--- config.mk ---
export PLATFORM = asap7
export DESIGN_NAME = vending_machine_param
export DESIGN_NICKNAME = d
export VERILOG_FILES = /design/src/rtl/vm_pkg.sv /design/src/rtl/vm_change_counter.sv /design/src/rtl/vending_machine_param.sv
export SDC_FILE = /design/constraint.sdc
export NUM_CORES = 1
export LEC_CHECK = 0
export BUFFER_PORTS_ARGS = -buffer_cell BUFx4_ASAP7_75t_R
export CAP_MARGIN = 20
export CORE_ASPECT_RATIO = 1.25
export CORE_UTILIZATION = 45
export CORNER = WC
export CTS_CLUSTER_SIZE = 14
export DETAILED_ROUTE_END_ITERATION = 7
export PLACE_DENSITY = 0.66
export SLEW_MARGIN = 25
export SYNTH_ARGS = -nofsm -noshare
export SYNTH_HDL_FRONTEND = slang
export SYNTH_SLANG_ARGS = --single-unit
export TNS_END_PERCENT = 1
--- constraint.sdc ---
# times in ps, capacitances in fF
create_clock -name clk -period 1350 [get_ports clk]
set_clock_uncertainty 20 [all_clocks]
set_input_delay 135 -clock clk [delete_from_list [all_inputs] [get_ports clk]]
set_output_delay 135 -clock clk [all_outputs]
set_load 2 [all_outputs]
--- src/rtl/vm_pkg.sv ---
// Shared types for the vending machine: FSM states, coin codes and coin valuation.
package vm_pkg;

    localparam int unsigned COIN_VAL_W = 4;

    typedef enum logic [1:0] {
        ST_IDLE   = 2'd0,
        ST_CREDIT = 2'd1,
        ST_VEND   = 2'd2,
        ST_CHANGE = 2'd3
    } vm_state_e;

    typedef enum logic [1:0] {
        COIN_NONE = 2'd0,
        COIN_1    = 2'd1,
        COIN_5    = 2'd2,
        COIN_10   = 2'd3
    } vm_coin_e;

    function automatic logic [COIN_VAL_W-1:0] coin_value(input logic [1:0] code);
        logic [COIN_VAL_W-1:0] val;
        case (vm_coin_e'(code))
            COIN_1:  val = COIN_VAL_W'(1);
            COIN_5:  val = COIN_VAL_W'(5);
            COIN_10: val = COIN_VAL_W'(10);
            default: val = '0;
        endcase
        return val;
    endfunction

endpackage

--- src/rtl/vm_change_counter.sv ---
// Credit register: coin add with overflow check, price subtract, change decrement.
module vm_change_counter
    import vm_pkg::*;
#(
    parameter int unsigned CREDIT_W = 7
) (
    input  logic                clk,
    input  logic                rst,
    input  logic [1:0]          coin_i,
    input  logic                coin_allow_i,
    input  logic                sub_en_i,
    input  logic [CREDIT_W:0]   price_i,
    input  logic                dec_en_i,
    output logic [CREDIT_W-1:0] credit_o,
    output logic [CREDIT_W:0]   eff_credit_c,
    output logic                coin_acc_c,
    output logic                zero_c
);

    localparam int unsigned SUM_W = CREDIT_W + 1;

    logic [CREDIT_W-1:0] credit_q, credit_d;
    logic [SUM_W-1:0]    sum_c;

    // Carry out of the sum means the coin would exceed the register range.
    assign sum_c        = {1'b0, credit_q} + SUM_W'(coin_value(coin_i));
    assign coin_acc_c   = coin_allow_i && (coin_i != 2'd0) && !sum_c[CREDIT_W];
    assign eff_credit_c = coin_acc_c ? sum_c : {1'b0, credit_q};
    assign zero_c       = (credit_q == '0);

    always_comb begin
        credit_d = CREDIT_W'(eff_credit_c - (sub_en_i ? price_i : SUM_W'(0)) - SUM_W'(dec_en_i));
    end

    always_ff @(posedge clk or posedge rst) begin
        if (rst) credit_q <= '0;
        else     credit_q <= credit_d;
    end

    assign credit_o = credit_q;

endmodule

--- src/rtl/vending_machine_param.sv ---
// Parameterised vending machine controller with unit-by-unit change return.
// Optional per-item stock tracking is enabled by defining VM_STOCK_EN.
module vending_machine_param
    import vm_pkg::*;
#(
    parameter int unsigned N_ITEMS    = 4,
    parameter int unsigned CREDIT_W   = 7,
    parameter int unsigned PRICE_BASE = 5,
    parameter int unsigned PRICE_STEP = 3,
    parameter int unsigned STOCK_INIT = 3
) (
    input  logic                       clk,
    input  logic                       rst,
    input  logic [1:0]                 coin,
    input  logic                       sel_valid,
    input  logic [$clog2(N_ITEMS)-1:0] sel,
    input  logic                       cancel,
    output logic                       shipping,
    output logic [$clog2(N_ITEMS)-1:0] item,
    output logic                       change,
    output logic [CREDIT_W-1:0]        credit,
    output logic                       coin_reject,
    output logic                       short,
    output logic                       sold_out,
    output logic                       busy
);

    localparam int unsigned SEL_W = $clog2(N_ITEMS);
    localparam int unsigned SUM_W = CREDIT_W + 1;

    vm_state_e          state_q, state_d;
    logic [SEL_W-1:0]   item_q, item_d;
    logic               shipping_q, change_q, coin_reject_q, short_q, sold_out_q, busy_q;
    logic               shipping_d, change_d, coin_reject_d, short_d, sold_out_d, busy_d;
    logic               coin_allow, coin_acc, sub_en, dec_en, credit_zero;
    logic               sel_ok, in_stock;
    logic [SUM_W-1:0]   eff_credit, price;
    logic [CREDIT_W-1:0] credit_q;

    assign sel_ok     = sel_valid && (32'(sel) < N_ITEMS);
    assign price      = SUM_W'(PRICE_BASE + 32'(sel) * PRICE_STEP);
    assign coin_allow = (state_q == ST_IDLE) || (state_q == ST_CREDIT);

    vm_change_counter #(.CREDIT_W(CREDIT_W)) u_counter (
        .clk          (clk),
        .rst          (rst),
        .coin_i       (coin),
        .coin_allow_i (coin_allow),
        .sub_en_i     (sub_en),
        .price_i      (price),
        .dec_en_i     (dec_en),
        .credit_o     (credit_q),
        .eff_credit_c (eff_credit),
        .coin_acc_c   (coin_acc),
        .zero_c       (credit_zero)
    );

`ifdef VM_STOCK_EN
    localparam int unsigned STOCK_W = (STOCK_INIT < 2) ? 1 : $clog2(STOCK_INIT + 1);

    logic [STOCK_W-1:0] stock_q [N_ITEMS];

    always_ff @(posedge clk or posedge rst) begin
        if (rst) begin
            for (int i = 0; i < N_ITEMS; i++) stock_q[i] <= STOCK_W'(STOCK_INIT);
        end else if (sub_en) begin
            stock_q[sel] <= stock_q[sel] - STOCK_W'(1);
        end
    end

    assign in_stock = (stock_q[sel] != '0);
`else
    assign in_stock = 1'b1;
`endif

    always_comb begin
        state_d       = state_q;
        item_d        = item_q;
        sub_en        = 1'b0;
        dec_en        = 1'b0;
        short_d       = 1'b0;
        sold_out_d    = 1'b0;
        coin_reject_d = (coin != 2'd0) && !coin_acc;

        case (state_q)
            ST_IDLE, ST_CREDIT: begin
                if (coin_acc) state_d = ST_CREDIT;
                // Cancel wins over a same-cycle selection; the accepted coin is still returned.
                if ((state_q == ST_CREDIT) && cancel) begin
                    state_d = ST_CHANGE;
                end else if (sel_ok) begin
                    if (!in_stock) begin
                        sold_out_d = 1'b1;
                    end else if (eff_credit < price) begin
                        short_d = 1'b1;
                    end else begin
                        sub_en  = 1'b1;
                        item_d  = sel;
                        state_d = ST_VEND;
                    end
                end
            end
            ST_VEND: begin
                state_d = credit_zero ? ST_IDLE : ST_CHANGE;
            end
            ST_CHANGE: begin
                dec_en  = !credit_zero;
                state_d = (credit_q <= CREDIT_W'(1)) ? ST_IDLE : ST_CHANGE;
            end
            default: state_d = ST_IDLE;
        endcase

        shipping_d = (state_d == ST_VEND);
        change_d   = (state_d == ST_CHANGE);
        busy_d     = (state_d == ST_VEND) || (state_d == ST_CHANGE);
    end

    always_ff @(posedge clk or posedge rst) begin
        if (rst) begin
            state_q       <= ST_IDLE;
            item_q        <= '0;
            shipping_q    <= 1'b0;
            change_q      <= 1'b0;
            coin_reject_q <= 1'b0;
            short_q       <= 1'b0;
            sold_out_q    <= 1'b0;
            busy_q        <= 1'b0;
        end else begin
            state_q       <= state_d;
            item_q        <= item_d;
            shipping_q    <= shipping_d;
            change_q      <= change_d;
            coin_reject_q <= coin_reject_d;
            short_q       <= short_d;
            sold_out_q    <= sold_out_d;
            busy_q        <= busy_d;
        end
    end

    assign shipping    = shipping_q;
    assign item        = item_q;
    assign change      = change_q;
    assign credit      = credit_q;
    assign coin_reject = coin_reject_q;
    assign short       = short_q;
    assign sold_out    = sold_out_q;
    assign busy        = busy_q;

endmodule

--- asap7_excerpts/config.mk ---
# Some lines of asap7/config.mk
# A value set with ?= is a default, which the design's own settings replace.
export DONT_USE_CELLS          = *x1p*_ASAP7* *xp*_ASAP7*
export DONT_USE_CELLS          += SDF* ICG*
export PLACE_DENSITY ?= 0.60
export MIN_ROUTING_LAYER       ?= M2
export MIN_CLK_ROUTING_LAYER   ?= M4
export MAX_ROUTING_LAYER       ?= M7
--- asap7_excerpts/tech.lef ---
# Some lines of asap7/lef/asap7_tech_1x_201209.lef
LAYER M2
  TYPE ROUTING ;
  DIRECTION HORIZONTAL ;
  WIDTH 0.018 ;
  PITCH 0.045 0.036 ;
END M2
LAYER M3
  TYPE ROUTING ;
  DIRECTION VERTICAL ;
  PITCH 0.036 ;
  WIDTH 0.018 ;
END M3
LAYER M4
  TYPE ROUTING ;
  DIRECTION HORIZONTAL ;
  PITCH 0.048 ;
  WIDTH 0.024 ;
END M4
LAYER M5
  TYPE ROUTING ;
  DIRECTION VERTICAL ;
  PITCH 0.048 ;
  WIDTH 0.024 ;
END M5
LAYER M6
  TYPE ROUTING ;
  DIRECTION HORIZONTAL ;
  PITCH 0.064 ;
  WIDTH 0.032 ;
END M6
LAYER M7
  TYPE ROUTING ;
  DIRECTION VERTICAL ;
  PITCH 0.064 ;
  WIDTH 0.032 ;
  TYPE ROUTING ;
  DIRECTION VERTICAL ;
END M7
# Some lines of asap7/lef/asap7sc7p5t_28_R_1x_220121a.lef
SITE asap7sc7p5t
  CLASS CORE ;
  SIZE 0.054 BY 0.270 ;
END asap7sc7p5t
--- asap7_excerpts/setRC.tcl ---
# Some lines of asap7/setRC.tcl
# Resistance in kohm and capacitance in fF, per um of wire. Final timing uses extracted values instead.
set_layer_rc -layer M2 -resistance 4.62311E-02 -capacitance 1.84542E-01
set_layer_rc -layer M3 -resistance 3.63251E-02 -capacitance 1.53955E-01
set_layer_rc -layer M4 -resistance 2.03083E-02 -capacitance 1.89434E-01
set_layer_rc -layer M5 -resistance 1.93005E-02 -capacitance 1.71593E-01
set_layer_rc -layer M6 -resistance 1.18619E-02 -capacitance 1.76146E-01
set_layer_rc -layer M7 -resistance 1.25311E-02 -capacitance 1.47030E-01
set_wire_rc -signal -resistance 3.23151E-02 -capacitance 1.73323E-01
set_wire_rc -clock -resistance 5.13971E-02 -capacitance 1.44549E-01
--- asap7_excerpts/cells.lib ---
/* Excerpt of the cell library that the flow read, with its values unchanged. Cells: for some kinds
   of gate, the type with the most instances after synthesis of run 1. Some cells of the worst setup
   path after synthesis of run 1 are included. Some of that path's arcs have their delay table, with
   only the index points near the path's slews and loads. Of an arc's conditions, only those that
   set its delay on the path are kept. Further tables are examples, with their first few index
   points only. All files have the units and conditions of the first. Everything else is left out.
   */
/* asap7/lib/NLDM/asap7sc7p5t_AO_RVT_SS_nldm_211120.lib.gz */
library (asap7sc7p5t_AO_RVT_SS_nldm_211120) {
  delay_model : table_lookup;
  capacitive_load_unit (1,ff);
  leakage_power_unit : "1pW";
  time_unit : "1ps";
  voltage_unit : "1V";
  nom_temperature : 100;
  nom_voltage : 0.63;
  operating_conditions (PVT_0P63V_100C) {
    process : 1;
    temperature : 100;
    voltage : 0.63;
  }
  lu_table_template (delay_template_7x7_x1) {
    variable_1 : input_net_transition;
    variable_2 : total_output_net_capacitance;
  }
  cell (AO21x1_ASAP7_75t_R) {
    area : 0.08748;
    leakage_power () {
      value : 1595.57;
    }
    pin (Y) {
      direction : output;
      function : "(A1 * A2) + (B)";
      timing () {
        related_pin : "B";
        timing_sense : positive_unate;
        timing_type : combinational;
        when : "(!A1 * A2)";
        cell_rise (delay_template_7x7_x1) {
          index_1 ("10, 20, 40, 80");
          index_2 ("0.72, 1.44, 2.88");
          values ( \
            "21.4816, 26.4092, 35.837", \
            "25.0036, 29.9268, 39.3891", \
            "30.6768, 35.6699, 45.143", \
            "38.6171, 43.681, 53.1996" \
          );
        }
      }
    }
    pin (A1) {
      direction : input;
      capacitance : 0.514506;
      rise_capacitance : 0.514506;
      fall_capacitance : 0.50706;
    }
    pin (A2) {
      direction : input;
      capacitance : 0.528252;
      rise_capacitance : 0.528014;
      fall_capacitance : 0.528252;
    }
    pin (B) {
      direction : input;
      capacitance : 0.529141;
      rise_capacitance : 0.525341;
      fall_capacitance : 0.529141;
    }
  }
}
/* asap7/lib/NLDM/asap7sc7p5t_INVBUF_RVT_SS_nldm_220122.lib.gz */
library (asap7sc7p5t_INVBUF_RVT_SS_nldm_211120) {
  lu_table_template (delay_template_7x7_x1) {
    variable_1 : input_net_transition;
    variable_2 : total_output_net_capacitance;
  }
  cell (INVx1_ASAP7_75t_R) {
    area : 0.04374;
    leakage_power () {
      value : 707.158;
    }
    pin (Y) {
      direction : output;
      function : "!A";
      timing () {
        related_pin : "A";
        timing_sense : negative_unate;
        timing_type : combinational;
        cell_rise (delay_template_7x7_x1) {
          index_1 ("40, 80");
          index_2 ("2.88, 5.76, 11.52");
          values ( \
            "36.9058, 55.3468, 92.0173", \
            "49.924, 70.5385, 107.323" \
          );
        }
      }
    }
    pin (A) {
      direction : input;
      capacitance : 0.578766;
      rise_capacitance : 0.578766;
      fall_capacitance : 0.578112;
    }
  }
}
/* asap7/lib/NLDM/asap7sc7p5t_OA_RVT_SS_nldm_211120.lib.gz */
library (asap7sc7p5t_OA_RVT_SS_nldm_211120) {
  lu_table_template (delay_template_7x7_x1) {
    variable_1 : input_net_transition;
    variable_2 : total_output_net_capacitance;
  }
  cell (OAI21x1_ASAP7_75t_R) {
    area : 0.11664;
    pin (Y) {
      direction : output;
      function : "(!A1 * !A2) + (!B)";
      timing () {
        related_pin : "A1";
        timing_sense : negative_unate;
        timing_type : combinational;
        cell_fall (delay_template_7x7_x1) {
          index_1 ("40, 80");
          index_2 ("5.76, 11.52");
          values ( \
            "42.3568, 67.5714", \
            "52.2025, 78.2571" \
          );
        }
      }
    }
    pin (A1) {
      direction : input;
      capacitance : 1.02824;
      rise_capacitance : 1.02824;
      fall_capacitance : 1.01848;
    }
    pin (A2) {
      direction : input;
      capacitance : 0.874367;
      rise_capacitance : 0.874367;
      fall_capacitance : 0.872499;
    }
    pin (B) {
      direction : input;
      capacitance : 1.16756;
      rise_capacitance : 1.16664;
      fall_capacitance : 1.16756;
    }
  }
}
/* asap7/lib/NLDM/asap7sc7p5t_SEQ_RVT_SS_nldm_220123.lib */
library (asap7sc7p5t_SEQ_RVT_SS_nldm_220123) {
  lu_table_template (delay_template_7x7) {
    variable_1 : input_net_transition;
    variable_2 : total_output_net_capacitance;
  }
  power_lut_template (passive_power_template_7x1) {
    variable_1 : input_transition_time;
  }
  cell (DFFASRHQNx1_ASAP7_75t_R) {
    area : 0.37908;
    leakage_power () {
      value : 4004.39;
    }
    pin (QN) {
      direction : output;
      function : "IQN";
      timing () {
        related_pin : "CLK";
        timing_sense : non_unate;
        timing_type : rising_edge;
        cell_fall (delay_template_7x7) {
          index_1 ("5, 10");
          index_2 ("2.88, 5.76");
          values ( \
            "103.894, 124.444", \
            "105.75, 126.286" \
          );
        }
      }
    }
    pin (CLK) {
      direction : input;
      capacitance : 0.433982;
      rise_capacitance : 0.433982;
      fall_capacitance : 0.433396;
      internal_power () {
        when : "(!D * !RESETN * !SETN * !QN)";
        rise_power (passive_power_template_7x1) {
          index_1 ("5, 10, 20");
          values ( \
            "0.212268, 0.210696, 0.208206" \
          );
        }
      }
    }
    pin (D) {
      direction : input;
      capacitance : 0.527811;
      rise_capacitance : 0.527811;
      fall_capacitance : 0.521693;
    }
    pin (RESETN) {
      direction : input;
      capacitance : 0.704025;
      rise_capacitance : 0.704025;
      fall_capacitance : 0.701066;
    }
    pin (SETN) {
      direction : input;
      capacitance : 1.02641;
      rise_capacitance : 1.02641;
      fall_capacitance : 1.0259;
    }
    ff (IQN,IQNN) {
      clear : "!SETN";
      clocked_on : "CLK";
      next_state : "!D";
      preset : "!RESETN";
    }
  }
}
/* asap7/lib/NLDM/asap7sc7p5t_SIMPLE_RVT_SS_nldm_211120.lib.gz */
library (asap7sc7p5t_SIMPLE_RVT_SS_nldm_211120) {
  lu_table_template (delay_template_7x7_x1) {
    variable_1 : input_net_transition;
    variable_2 : total_output_net_capacitance;
  }
  cell (FAx1_ASAP7_75t_R) {
    area : 0.20412;
    pin (CON) {
      direction : output;
      function : "(!A * !B) + (!A * !CI) + (!B * !CI)";
      timing () {
        related_pin : "CI";
        timing_sense : negative_unate;
        timing_type : combinational;
        when : "(A * !B)";
        cell_fall (delay_template_7x7_x1) {
          index_1 ("40, 80");
          index_2 ("0.72, 1.44");
          values ( \
            "31.6799, 38.2585", \
            "41.8858, 50.4605" \
          );
        }
      }
    }
    pin (SN) {
      direction : output;
      function : "(A * B * !CI) + (A * !B * CI) + (!A * B * CI) + (!A * !B * !CI)";
    }
    pin (A) {
      direction : input;
      capacitance : 1.68142;
      rise_capacitance : 1.68142;
      fall_capacitance : 1.67812;
    }
    pin (B) {
      direction : input;
      capacitance : 1.83977;
      rise_capacitance : 1.83875;
      fall_capacitance : 1.83977;
    }
    pin (CI) {
      direction : input;
      capacitance : 1.3961;
      rise_capacitance : 1.3915;
      fall_capacitance : 1.3961;
    }
  }
  cell (OR2x2_ASAP7_75t_R) {
    area : 0.08748;
    pin (Y) {
      direction : output;
      function : "(A) + (B)";
      timing () {
        related_pin : "B";
        timing_sense : positive_unate;
        timing_type : combinational;
        cell_fall (delay_template_7x7_x1) {
          index_1 ("40, 80");
          index_2 ("1.44, 2.88, 5.76");
          values ( \
            "45.0362, 50.2291, 58.7949", \
            "54.9314, 60.3567, 69.2034" \
          );
        }
      }
    }
    pin (A) {
      direction : input;
      capacitance : 0.473034;
      rise_capacitance : 0.464643;
      fall_capacitance : 0.473034;
    }
    pin (B) {
      direction : input;
      capacitance : 0.486821;
      rise_capacitance : 0.486821;
      fall_capacitance : 0.485815;
    }
  }
  cell (XNOR2x2_ASAP7_75t_R) {
    area : 0.16038;
    pin (Y) {
      direction : output;
      function : "(A * B) + (!A * !B)";
      timing () {
        related_pin : "A";
        timing_sense : positive_unate;
        timing_type : combinational;
        when : "B";
        cell_rise (delay_template_7x7_x1) {
          index_1 ("20, 40");
          index_2 ("1.44, 2.88");
          values ( \
            "36.1992, 42.1377", \
            "41.3356, 47.2354" \
          );
        }
      }
    }
    pin (A) {
      direction : input;
      capacitance : 0.902191;
      rise_capacitance : 0.901377;
      fall_capacitance : 0.902191;
    }
    pin (B) {
      direction : input;
      capacitance : 0.858791;
      rise_capacitance : 0.858791;
      fall_capacitance : 0.773648;
    }
  }
}
; After elaboration in Yosys (flattened, before gate mapping)
; Index checks and enable logic that the tools add are counted.
[totals]
output_inout_bits = 15
ff_bits = 16
inputBits = 8
[op_classes]
n_reduce_logical = 14
order_cmp = 2
addsub = 4
muxes = 19
bitwise = 2
multipliers = 1
eq_ne = 8
[ops]
columns = op, n
row1 = "equality test 2 bit, second input constant", 6
row2 = 2-to-1 mux 2 bit, 6
row3 = case mux 4 bit (3 select lines), 1
row4 = 2-to-1 mux 1 bit, 9
row5 = adder 7 x 4 -> 8 bit, 1
row6 = < comparator 8 x 5 -> 1 bit, 1
row7 = 2-to-1 mux 8 bit, 1
row8 = "less-or-equal comparator 7 x 1 -> 1 bit, second input constant", 1
row9 = zero test 7 bit, 1
row10 = subtractor 7 x 1 -> 7 bit, 1
row11 = subtractor 7 bit, 1
row12 = case mux 2 bit (3 select lines), 1
row13 = "adder 3 x 4 -> 5 bit, first input constant", 1
row14 = 2-to-1 mux 5 bit, 1
row15 = "equality test 2 x 1 -> 1 bit, second input constant", 2
row16 = logical AND 1 bit, 4
row17 = "multiplier 2 x 2 -> 4 bit, second input constant", 1
row18 = AND reduction 4 bit, 1
row19 = zero test 1 bit, 3
row20 = zero test 2 bit, 1
row21 = logical OR 1 bit, 2
row22 = NOT 1 bit, 2
row23 = nonzero test 2 bit, 1
row24 = OR reduction 2 bit, 1

; Longest topological paths before layout
; Gate-level depths: netlist of run 1.
[logic_depth]
depth_word = 14
ltp_mapped = 21
depth_no_buf = 18

; Modules after synthesis
; A second synthesis of run 1 with hierarchy kept.
[unflattened]
hier_cells = 196
hier_area_um2 = 23.634
[modules_own_cells]
columns = mod, cells_per_inst, n_inst, area_each_um2
row1 = vm_change_counter, 139, 1, 16.854
row2 = vending_machine_param, 57, 1, 6.780

; Worst setup path before layout of run 1
; No wires, ideal clock.
[synth_path]
kind = reg2reg
from = register u_counter.credit_q[0], in the netlist u_counter.credit_o[0]
to = register u_counter.credit_q[4], in the netlist u_counter.credit_o[4]
synth_period_minus_slack_ps = 1035.1
setup_time_ps = 34.1
path_buffers = 2
arrival_ps = 981.0
path_slack_ps = 314.9
stages_incl_launch_ff = 21
path_cell_list = DFFASRHQNx1 > INVx1 > FAx1 > OR2x2 > OR3x1 > OA211x2 > BUFx6f > OA211x2 > XNOR2x1 > OR3x1 > OAI21x1 > OAI21x1 > INVx3 > BUFx2 > AO21x1 > NAND2x1 > FAx1 > AND4x1 > AO21x1 > AO21x1 > XNOR2x2
[synth_via]
elab_chain_len = 12
elab_cells_between_ends = 15
[synth_lines]
columns = item, line_no
row1 = "start, declared", vm_change_counter.sv:22  ; logic [CREDIT_W-1:0] credit_q, credit_d;
row2 = "start signal, assigned", vm_change_counter.sv:37  ; else credit_q <= credit_d;
row3 = adder 7 x 4 -> 8 bit, vm_change_counter.sv:26  ; assign sum_c = {1'b0, credit_q} + SUM_W'(coin_value(coin_i));
row4 = zero test 1 bit, vm_change_counter.sv:27  ; assign coin_acc_c = coin_allow_i && (coin_i != 2'd0) && !sum_c[CREDIT_W];
row5 = logical AND 1 bit, vm_change_counter.sv:27
row6 = 2-to-1 mux 8 bit, vm_change_counter.sv:28  ; assign eff_credit_c = coin_acc_c ? sum_c : {1'b0, credit_q};
row7 = < comparator 8 x 5 -> 1 bit, vending_machine_param.sv:94  ; end else if (eff_credit < price) begin
row8 = 2-to-1 mux 1 bit, vending_machine_param.sv:94
row9 = 2-to-1 mux 1 bit, vending_machine_param.sv:91  ; end else if (sel_ok) begin
row10 = 2-to-1 mux 1 bit, vending_machine_param.sv:89  ; if ((state_q == ST_CREDIT) && cancel) begin
row11 = 2-to-1 mux 1 bit, vending_machine_param.sv:85  ; case (state_q)
row12 = 2-to-1 mux 5 bit, vm_change_counter.sv:32  ; credit_d = CREDIT_W'(eff_credit_c - (sub_en_i ? price_i : SUM_W'(0)) - SUM_W'(dec_en_i));
row13 = subtractor 7 bit, vm_change_counter.sv:32
row14 = subtractor 7 x 1 -> 7 bit *, vm_change_counter.sv:32
row15 = named net u_counter.credit_d[4], vm_change_counter.sv:22
; The timed path passes the listed nets; every way through them passes the cells marked *.
; A chain may end at the register's enable or synchronous reset.

; Worst setup path after layout of run 1
; Same ends and word-level chain as after synthesis.

; The excerpt's cells in the synthesized netlist of run 1
[synth_cell_usage]
columns = lib_cell, n, area_um2
row1 = INVx1, 27, 1.181
row2 = DFFASRHQNx1, 15, 5.686
row3 = AO21x1, 13, 1.137
row4 = XNOR2x2, 9, 1.443
row5 = OR2x2, 9, 0.787
row6 = OAI21x1, 4, 0.467
row7 = FAx1, 2, 0.408
row8 = types not in the excerpt (31), 105, 11.343
row9 = total, 184, 22.453

; Slew, load and delay along the worst setup path after synthesis of run 1
; No wires, ideal clock.
[synth_launch]
kind = reg2reg
launch_clock_arrival_ps = 0.0
[synth_arcs]
columns = lib_cell, arc, edges, input_slew_ps, fanout, output_load_fF, cell_delay_ps
row1 = DFFASRHQNx1, CLK to QN, rise to fall, 0.0, 5, 3.33, 105.2
row2 = INVx1, A to Y, fall to rise, 64.3, 2, 3.39, 48.3
row3 = FAx1, CI to CON, rise to fall, 62.2, 2, 1.06, 41.0
row4 = OR2x2, B to Y, fall to fall, 48.3, 3, 1.90, 48.8
row5 = OR3x1, C to Y, fall to fall, 21.0, 1, 0.36, 43.7
row6 = OA211x2, B to Y, fall to fall, 16.7, 1, 1.12, 55.1
row7 = BUFx6f, A to Y, fall to fall, 22.9, 7, 4.53, 31.7
row8 = OA211x2, A1 to Y, fall to fall, 15.1, 2, 2.18, 54.2
row9 = XNOR2x1, B to Y, fall to fall, 28.3, 8, 5.09, 54.2
row10 = OR3x1, A to Y, fall to fall, 62.1, 3, 1.92, 62.8
row11 = OAI21x1, A2 to Y, fall to rise, 31.7, 3, 1.94, 29.6
row12 = OAI21x1, A1 to Y, rise to fall, 41.6, 8, 6.31, 45.1
row13 = INVx3, A to Y, fall to rise, 65.8, 7, 4.51, 32.4
row14 = BUFx2, A to Y, rise to rise, 39.0, 10, 6.72, 54.4
row15 = AO21x1, A2 to Y, rise to rise, 53.2, 2, 1.78, 44.9
row16 = NAND2x1, B to Y, rise to fall, 32.7, 1, 1.40, 20.4
row17 = FAx1, CI to CON, fall to rise, 22.8, 5, 2.87, 61.0
row18 = AND4x1, A to Y, rise to rise, 112.4, 1, 0.53, 62.0
row19 = AO21x1, B to Y, rise to rise, 22.7, 1, 0.53, 24.5
row20 = AO21x1, A2 to Y, rise to rise, 14.8, 1, 0.90, 28.8
row21 = XNOR2x2, A to Y, rise to rise, 20.7, 1, 0.53, 32.6
[synth_path_end]
arrival_ps = 981.0
t_required_ps = 1295.9
path_slack_ps = 314.9

==> results.yml, run 1 <==
final_layout:
  antenna_cells: 0
  multiInputGateArea_um2: 14.6
  fin_util: 0.555
  stdcell_count: 270
  drive_gt1_frac: 0.369
  n_fill_cell: 284
  ff_latch_area_um2: 5.69
  nets: 225
  syn2layout_area_growth_pct: 17.1
  design_area_um2: 26.3
yosys:
  synthFlopType: "DFFASRHQNx1"
  synth_warnings: 1
  avgSynthCellArea_um2: 0.122
  synth_compound_area_frac: 0.286
  synth_fa_ha_area_frac: 0.0240
  synth_xor_area_frac: 0.0870
  synth_top_cells_by_area: "DFFASRHQNx1 (25%), XNOR2x2 (6.4%), INVx1 (5.3%)"
  netlist_top_cells_count: "INVx1 (27), DFFASRHQNx1 (15), AO21x1 (13), NAND2x1 (13)"
  synth_largest_area_cell: "DFFASRHQNx1"
  ys_ff_latch: 15
  synth_most_common_cell: "INVx1"
  synthCells: 184
  async_flop_share: 1.00
  synth_comb_area_leader: "compound AO/OA/AOI/OAI gates"
  synth_top_cell_area_share: 0.253
  yosysSeqAreaShare: 0.253
  syn_area_um2: 22.5
  synth_simple_gate_area_frac: 0.252
  synthDistinctLibCells: 38
global_route:
  m3_usage: 0.154
  grt_max_degree: 17
  grt_pass1_wl_um: 709
  use_m4: 0.00971
  grt_pass1_vias: 1540
  grt-ovfl-total: 0
  m2_usage: 0.136
  top_usage_layer: "M3"
  grt_usage: 0.0685
critical_path:
  max_stage_delay_ps: 126
  critPathSlowestCell: "DFFASRHQNx1"
  endpoint_kind: "register"
  crit_top_cell: "AO21x1"
  path_buf_inv: 2
  path_delay_family: "compound AO/OA/AOI/OAI gates"
  crit_chain: "INVx1 > FAx1 > OR2x2 > OR3x1 > OA211x2 > OA211x2 > XNOR2x1 > AOI21x1 > OA31x2 > OAI21x1 > INVx3 > AO21x1 > NAND2x1 > FAx1 > OR2x2 > AO21x1 > AO21x1 > XNOR2x2"
  critPathMaxFanout: 16
  critPathKind: "register to register"
  start_kind: "register"
  required_ps: 1369
  crit_arrival_ps: 1091
run:
  maxCapViolCount: 0
die:
  die_h_um: 9.90
  io_pins: 23
  rows: 28
  dieArea_um2: 82.3
  initial_core_util: 0.474
  core_area_um2: 47.4
  die_w_um: 8.32
cts:
  clock_sinks: 15
  clk_pin_slew_worst_paths_ps: 43
  cts_hold_buf: 0
  numCtsBuffers: 3
  post_cts.repair.setup_buffers: 0
  cts_resized: 0
  cts_tree: "done"
  clock_latency_ps: 65
  htree_levels: 1
  cts_root_buffer: "BUFx2"
  clockBufferDepth: 2
sta:
  tightest_slew_ps: 212
  drv_slew: 0
  relSlewSlack: 0.336
  period_share: 0.794
  fin_tns_setup_ps: 0
  whs_ps: 75.7
  rsz0062_at_grt: "false"
  fmax_mhz: 933
  finalHoldViolations: 0
  min_period_ps: 1072
  fin_ws_ps: 278
  setup_violations: 0
route:
  vias: 1664
  wl_per_cell_um: 1.59
  vias_per_cell: 6.16
  drc_errors: 0
  ant_nets: 0
  first_pass_iters: 2
  drt_iter0_markers: 21
  routed_wl_um: 430
pwr:
  ir_drop_mv: 0.771
  intPower_uw: 60.0
  pwr-share-seq: 0.210
  leakage_nw: 255
  power_density_mw_per_mm2: 4140
  power.share.clock: 0.053
  total_power_uw: 109
  p_comb_frac: 0.738
  swShare: 0.447
  p_sw_uw: 48.7
place:
  gp_congestion: 0.494
  dp_cells: 266
  hpwlAfterDp_um: 353
  port_buffers: 21
  dp_slack_ps: 271
  place_area_um2: 26.0
hold_path:
  hp-class: "register to register"
run_status:
  status: "finished, final reports clean"
power by group through the flow:
stage / Combinational (mW) / Sequential, mW / Clock [mW]
final: 0.0803 / 0.0229 / 0.00572
after global routing: 0.0846 / 0.0232 / 0.00615
after CTS: 0.0807 / 0.0228 / 0.00588
after detailed placement: 0.0804 / 0.0232 / 0
after global placement: 0.0801 / 0.0231 / 0
after floorplan: 0.0719 / 0.0216 / 0
area by class of cell:
class,instances,area share
clock buffers,4,0.0111
inverters,28,0.0477
multi-input cells,130,0.555
flip-flops and latches,15,0.216
well taps,56,0.0621
tie cells,16,0.0266
repair buffers,21,0.0815
sequential cells by signal, summed over array words and instances, names as in the netlist:
signal / cells
shipping: 1
short: 1
change: 1
state_q: 2
u_counter.credit_o: 7
item: 2
coin_reject: 1
placed cells by master, fill, tap and decap left out:
cell type / count
DFFASRHQNx1: 15
OA21x2: 11
OA211x2: 8
OAI22x1: 1
TIEHIx1: 15
OR3x1: 6
OAI21x1: 4
NAND2x1: 13
NOR3x1: 2
BUFx2: 4
XNOR2x1: 2
OR5x1: 1
MAJx2: 1
AO32x1: 1
AND5x1: 1
AO21x1: 13
TIELOx1: 1
AO22x1: 1
OR4x1: 1
AO221x1: 1
OR2x2: 9
AND2x2: 11
INVx1: 27
AO211x2: 2
NAND3x1: 1
XOR2x2: 1
NOR2x1: 7
AOI21x1: 5
BUFx4: 21
AOI211x1: 3
AND3x1: 7
AOI22x1: 3
INVx3: 1
XNOR2x2: 9
AND4x1: 2
FAx1: 2
OA31x2: 1
routing by layer:
| metal | vias to the layer above | routed length [um] |
|---|---|---|
| M7 | - | 0 |
| M6 | 0 | 0 |
| M5 | 0 | 18 |
| M4 | 17 | 21 |
| M3 | 66 | 244 |
| M2 | 927 | 146 |
| M1 | 654 | - |
worst paths after layout:
| path | from | to | slack (ps) | depth (start not counted) |
|---|---|---|---|---|
| hold / removal | u_counter.credit_o[6] | u_counter.credit_o[6] | 76 | 1 |
| setup reg to reg | u_counter.credit_o[0] | u_counter.credit_o[4] | 278 | 18 |
| max in group asynchronous | rst | u_counter.credit_o[2] | 1155 | 2 |
| setup / recovery | u_counter.credit_o[0] | u_counter.credit_o[4] | 278 | 18 |
| hold reg to reg | u_counter.credit_o[6] | u_counter.credit_o[6] | 76 | 1 |
| min in group asynchronous | rst | short | 109 | 2 |
kinds of logic (layout without fill, tap and decap cells):
kind of cell | count (synthesis) | after routing
AOI/OAI and AO/OA | 54 | 54
xor gates and xnor gates | 12 | 12
adders and majority gates | 3 | 3
buffers and inverters | 37 | 53
DFF | 15 | 15
other | 2 | 16
and+or+nand+nor | 61 | 61
No activity file was read; power rests on OpenSTA's default activity.
==> run 2, diff against run 1 <==
--- a/config.mk
+++ b/config.mk
@@ -5,6 +5,7 @@
 export SDC_FILE = /design/constraint.sdc
 export NUM_CORES = 1
 export LEC_CHECK = 0
+export ABC_AREA = 1
 export BUFFER_PORTS_ARGS = -buffer_cell BUFx4_ASAP7_75t_R
 export CAP_MARGIN = 20
 export CORE_ASPECT_RATIO = 1.25
@@ -12,7 +13,7 @@
 export CORNER = WC
 export CTS_CLUSTER_SIZE = 14
 export DETAILED_ROUTE_END_ITERATION = 7
-export PLACE_DENSITY = 0.66
+export PLACE_DENSITY = 0.69
 export SLEW_MARGIN = 25
 export SYNTH_ARGS = -nofsm -noshare
 export SYNTH_HDL_FRONTEND = slang
==> constraint.sdc (replaced) <==
# times in ps, capacitances in fF
create_clock -name clk -period 931 [get_ports clk]
set_clock_uncertainty 20 [all_clocks]
set_input_delay 93.1 -clock clk [delete_from_list [all_inputs] [get_ports clk]]
set_output_delay 93.1 -clock clk [all_outputs]
set_load 2 [all_outputs]
==> results.yml, run 2 <==
place:
  dp_slack_ps: 60.7
  port_buffers: 21
  hpwlAfterDp_um: 369
  gp_congestion: 0.512
  dp_cells: 293
  place_area_um2: 27.9
pwr:
  power_density_mw_per_mm2: 5760
  leakage_nw: 264
  total_power_uw: 163
  ir_drop_mv: 1.03
yosys:
  synth_fa_ha_area_frac: 0.0172
  synthFlopType: "DFFASRHQNx1"
  synth_largest_area_cell: "DFFASRHQNx1"
  synth_compound_area_frac: 0.246
  synth_warnings: 1
  ys_ff_latch: 15
  synth_most_common_cell: "INVx1"
  synthCells: 201
  syn_area_um2: 23.7
  synth_xor_area_frac: 0.0887
  async_flop_share: 1.00
  synthDistinctLibCells: 31
  netlist_top_cells_count: "INVx1 (38), NAND2x1 (24), OAI21x1 (21)"
  synth_top_cells_by_area: "DFFASRHQNx1 (24%), OAI21x1 (10%), NAND2x1 (8.9%)"
  synth_simple_gate_area_frac: 0.295
  avgSynthCellArea_um2: 0.118
  synth_comb_area_leader: "simple AND/OR/NAND/NOR gates"
  synth_top_cell_area_share: 0.240
  yosysSeqAreaShare: 0.240
global_route:
  grt-ovfl-total: 0
  grt_pass1_vias: 1678
  grt_pass1_wl_um: 716
  grt_usage: 0.0674
  grt_max_degree: 16
final_layout:
  stdcell_count: 297
  nets: 250
  final_common_cell: "INVx1"
  antenna_cells: 0
  syn2layout_area_growth_pct: 19.6
  multiInputGateArea_um2: 15.3
  design_area_um2: 28.3
  n_fill_cell: 319
  final_cell_mix: "INVx1 (38), NAND2x1 (24), OAI21x1 (21), BUFx4 (21), NOR2x1 (20)"
  drive_gt1_frac: 0.259
  fin_util: 0.563
  ff_latch_area_um2: 5.69
  largest_reg_flops: 7
route:
  drc_errors: 0
  ant_nets: 0
  wl_per_cell_um: 1.40
  vias_per_cell: 5.54
  routed_wl_um: 417
  vias: 1644
  first_pass_iters: 2
  drt_iter0_markers: 26
critical_path:
  critPathMaxFanout: 8
  required_ps: 947
  r2r.worst_path.cells: 17
  start_kind: "register"
  critPathKind: "register to register"
  crit_arrival_ps: 889
  endpoint_kind: "register"
cts:
  cts_hold_buf: 0
  cts_resized: 0
  clockBufferDepth: 2
  htree_levels: 1
  numCtsBuffers: 3
  post_cts.repair.setup_buffers: 0
  cts_root_buffer: "BUFx2"
  clk_pin_slew_worst_paths_ps: 46
  clock_sinks: 15
  clock_latency_ps: 65
  cts_tree: "done"
sta:
  fin_ws_ps: 58.0
  whs_ps: 52.9
  min_period_ps: 873
  relSlewSlack: 0.384
  finalHoldViolations: 0
  setup_violations: 0
  period_share: 0.938
  tightest_slew_ps: 197
  drv_slew: 0
  fmax_mhz: 1150
  fin_tns_setup_ps: 0
  rsz0062_at_grt: "false"
die:
  rows: 29
  core_area_um2: 50.3
  dieArea_um2: 85.8
  initial_core_util: 0.471
  die_w_um: 8.49
  die_h_um: 10.1
  io_pins: 23
hold_path:
  hold_path_depth: 3
  hp-class: "primary input to register"
run:
  maxCapViolCount: 0
run_status:
  status: "finished, final reports clean"
## run 2: cell count changes after synthesis, moves of 7 or more
cell     delta
OAI21x1    +17
NOR2x1     +13
INVx1      +11
NAND2x1    +11
XOR2x2     +11
AND2x2     -10
AOI21x1    +10
OR2x2       -9
XNOR2x2     -9
OA211x2     -8
OA21x2      -7
## run 2: per-layer routing
metal / track usage / vias up / wire length [um]
M3: 0.158 / 63 / 240
M4: 0.0110 / 20 / 20
M2: 0.128 / 882 / 138
M6: 0 / 0 / 0
M7: 0 / - / 0
M5: 0.0249 / 0 / 17
M1: - / 679 / -
## run 2: worst paths after layout
check	from	endpoint	slack (ps)
worst max-delay path	u_counter.credit_o[0]	u_counter.credit_o[4]	58
worst min-delay path	sel_valid	state_q[1]	53
worst max register to register	u_counter.credit_o[0]	u_counter.credit_o[4]	58
worst min register to register	u_counter.credit_o[6]	u_counter.credit_o[6]	74
max in group asynchronous	rst	u_counter.credit_o[5]	783
min in group asynchronous	rst	change	59
## run 2: report_power, final
group / switching (mW) / internal [mW]
combinational: 0.0681 / 0.0530
clock: 0.00492 / 0.00609
sequential: 0.00706 / 0.0238
total: 0.0800 / 0.0829
## run 2: cell families (layout without fill, tap and decap cells)
kind of cell             count (synthesis)  in the layout
AO/OA/AOI/OAI                           52             52
AND/OR/NAND/NOR                         68             68
buffers and inverters                   49             73
other                                    2             16
XOR/XNOR                                13             13
adder cells (fa/ha/maj)                  2              2
flip-flops                              15             15
## run 2: worst max-delay path: stages (launching register included)
cell	delay, ps
DFFASRHQNx1	107
INVx1	44
FAx1	60
NOR2x1	41
NAND3x1	32
OAI21x1	33
AOI21x1	86
NOR2x2	50
OAI21x1	38
NOR2x1	25
NOR2x1	31
OAI21x1	39
AND3x1	47
INVx1	30
FAx1	49
INVx1	26
AOI211x1	28
XOR2x2	56
## run 2: layout make-up
class | instances | share of cell area
tie cells | 16 | 0.0247
flip-flops and latches | 15 | 0.201
clock buffers | 4 | 0.0149
multi-input cells | 135 | 0.540
inverters | 46 | 0.0787
well taps | 58 | 0.0597
repair buffers | 23 | 0.0808
==> run 3, diff against run 2 <==
--- a/config.mk
+++ b/config.mk
@@ -9,11 +9,10 @@
 export BUFFER_PORTS_ARGS = -buffer_cell BUFx4_ASAP7_75t_R
 export CAP_MARGIN = 20
 export CORE_ASPECT_RATIO = 1.25
-export CORE_UTILIZATION = 45
+export CORE_UTILIZATION = 40
 export CORNER = WC
-export CTS_CLUSTER_SIZE = 14
+export CTS_CLUSTER_SIZE = 10
 export DETAILED_ROUTE_END_ITERATION = 7
-export PLACE_DENSITY = 0.69
 export SLEW_MARGIN = 25
 export SYNTH_ARGS = -nofsm -noshare
 export SYNTH_HDL_FRONTEND = slang
==> results.yml, run 3 (synthesis results as in run 2) <==
run_status:
  status: "finished, final reports clean"
route:
  ant_nets: 0
  drt_iter0_markers: 30
  drc_errors: 0
  m4_wirelength_um: 14
  routed_wl_um: 433
  m2_length_um: 159
  wl_m3_um: 244
  vias: 1646
  wl_per_cell_um: 1.44
  vias_per_cell: 5.47
  first_pass_iters: 2
global_route:
  grt_usage: 0.0611
  grt_max_degree: 16
  grt_pass1_vias: 1659
  grt_pass1_wl_um: 728
  grt-ovfl-total: 0
place:
  hpwlAfterDp_um: 379
  gp_congestion: 0.535
  port_buffers: 21
  place_area_um2: 28.0
critical_path:
  r2r.worst_path.cells: 17
  reg2reg_to: "u_counter.credit_o[4]"
  endpoint_kind: "register"
  start_kind: "register"
  critPathKind: "register to register"
  required_ps: 948
  r2r_start: "u_counter.credit_o[0]"
  critPathMaxFanout: 8
  crit_arrival_ps: 883
  reg2reg_slack_ps: 65
sta:
  whs_ps: 52.7
  drv_slew: 0
  fin_tns_setup_ps: 0
  rsz0062_at_grt: "false"
  fmax_mhz: 1150
  tightest_slew_ps: 201
  finalHoldViolations: 0
  setup_violations: 0
  period_share: 0.930
  relSlewSlack: 0.373
  min_period_ps: 866
pwr:
  total_power_uw: 163
  power_density_mw_per_mm2: 5740
  leakage_nw: 264
  ir_drop_mv: 1.11
cts:
  cts_tree: "done"
  htree_levels: 1
  clock_sinks: 15
  clk_pin_slew_worst_paths_ps: 48
  cts_resized: 0
  post_cts.repair.setup_buffers: 0
  clock_latency_ps: 66
  numCtsBuffers: 3
  cts_root_buffer: "BUFx2"
  cts_hold_buf: 0
  clockBufferDepth: 2
final_layout:
  fin_util: 0.499
  nets: 250
  syn2layout_area_growth_pct: 20.1
  drive_gt1_frac: 0.259
  n_fill_cell: 352
  largest_reg_flops: 7
  final_cell_mix: "INVx1 (38), NAND2x1 (24), OAI21x1 (21), BUFx4 (21), NOR2x1 (20)"
  multiInputGateArea_um2: 15.3
  antenna_cells: 0
  design_area_um2: 28.4
  final_common_cell: "INVx1"
  ff_latch_area_um2: 5.69
die:
  core_area_um2: 56.9
  dieArea_um2: 94.1
  die_h_um: 10.6
  initial_core_util: 0.416
  rows: 31
  die_w_um: 8.88
  io_pins: 23
hold_path:
  hold_path_depth: 3
  worstHoldStart: "sel_valid"
  hp-class: "primary input to register"
  hold_end: "state_q[1]"
run:
  maxCapViolCount: 0
run 3: cell type report:
cell class              count  area share
tie cells                  16      0.0246
clock buffers               4      0.0149
multi-input cells         135       0.538
flip-flops and latches     15       0.200
well taps                  62      0.0636
repair buffers             23      0.0805
inverters                  46      0.0784
run 3: how the worst max path moves through the flow:
stage	start	to	depth (start not counted)
after floorplan	u_counter.credit_o[0]	u_counter.credit_o[4]	18
after global placement	coin[1]	u_counter.credit_o[5]	18
after detailed placement	coin[1]	u_counter.credit_o[4]	17
after CTS	u_counter.credit_o[0]	u_counter.credit_o[4]	17
after global routing	u_counter.credit_o[0]	u_counter.credit_o[4]	17
final	u_counter.credit_o[0]	u_counter.credit_o[4]	17
run 3: metrics by stage:
| step | cells | worst slack [ps] |
|---|---|---|
| after global routing | 301 | 28.5 |
| after floorplan | 215 | 104 |
| final | 301 | 65.1 |
| after global placement | 297 | 71.6 |
| after CTS | 301 | 59.8 |
| after detailed placement | 297 | 61.4 |
run 3: routing by layer:
metal | vias to the layer above | share of wire | GRT usage
M7 | - | 0 | 0
M3 | 36 | 0.56 | 0.142
M1 | 678 | - | -
M4 | 18 | 0.032 | 0.0102
M6 | 0 | 0 | 0
M5 | 0 | 0.030 | 0.0187
M2 | 914 | 0.37 | 0.122
run 3: where the power goes:
group	total, mW	switching, mW	leakage, nW	internal, mW
clock network	0.0112	0.00510	7.07	0.00610
logic	0.121	0.0676	220	0.0532
registers	0.0312	0.00735	36.6	0.0238
total	0.163	0.0801	264	0.0831
run 3: critical path: stages (launching register included):
cell	delay, ps
DFFASRHQNx1	103
INVx1	41
FAx1	60
NOR2x1	41
NAND3x1	32
OAI21x1	33
AOI21x1	86
NOR2x2	50
OAI21x1	38
NOR2x1	25
NOR2x1	31
OAI21x1	39
AND3x1	47
INVx1	30
FAx1	47
INVx1	26
AOI211x1	29
XOR2x2	56
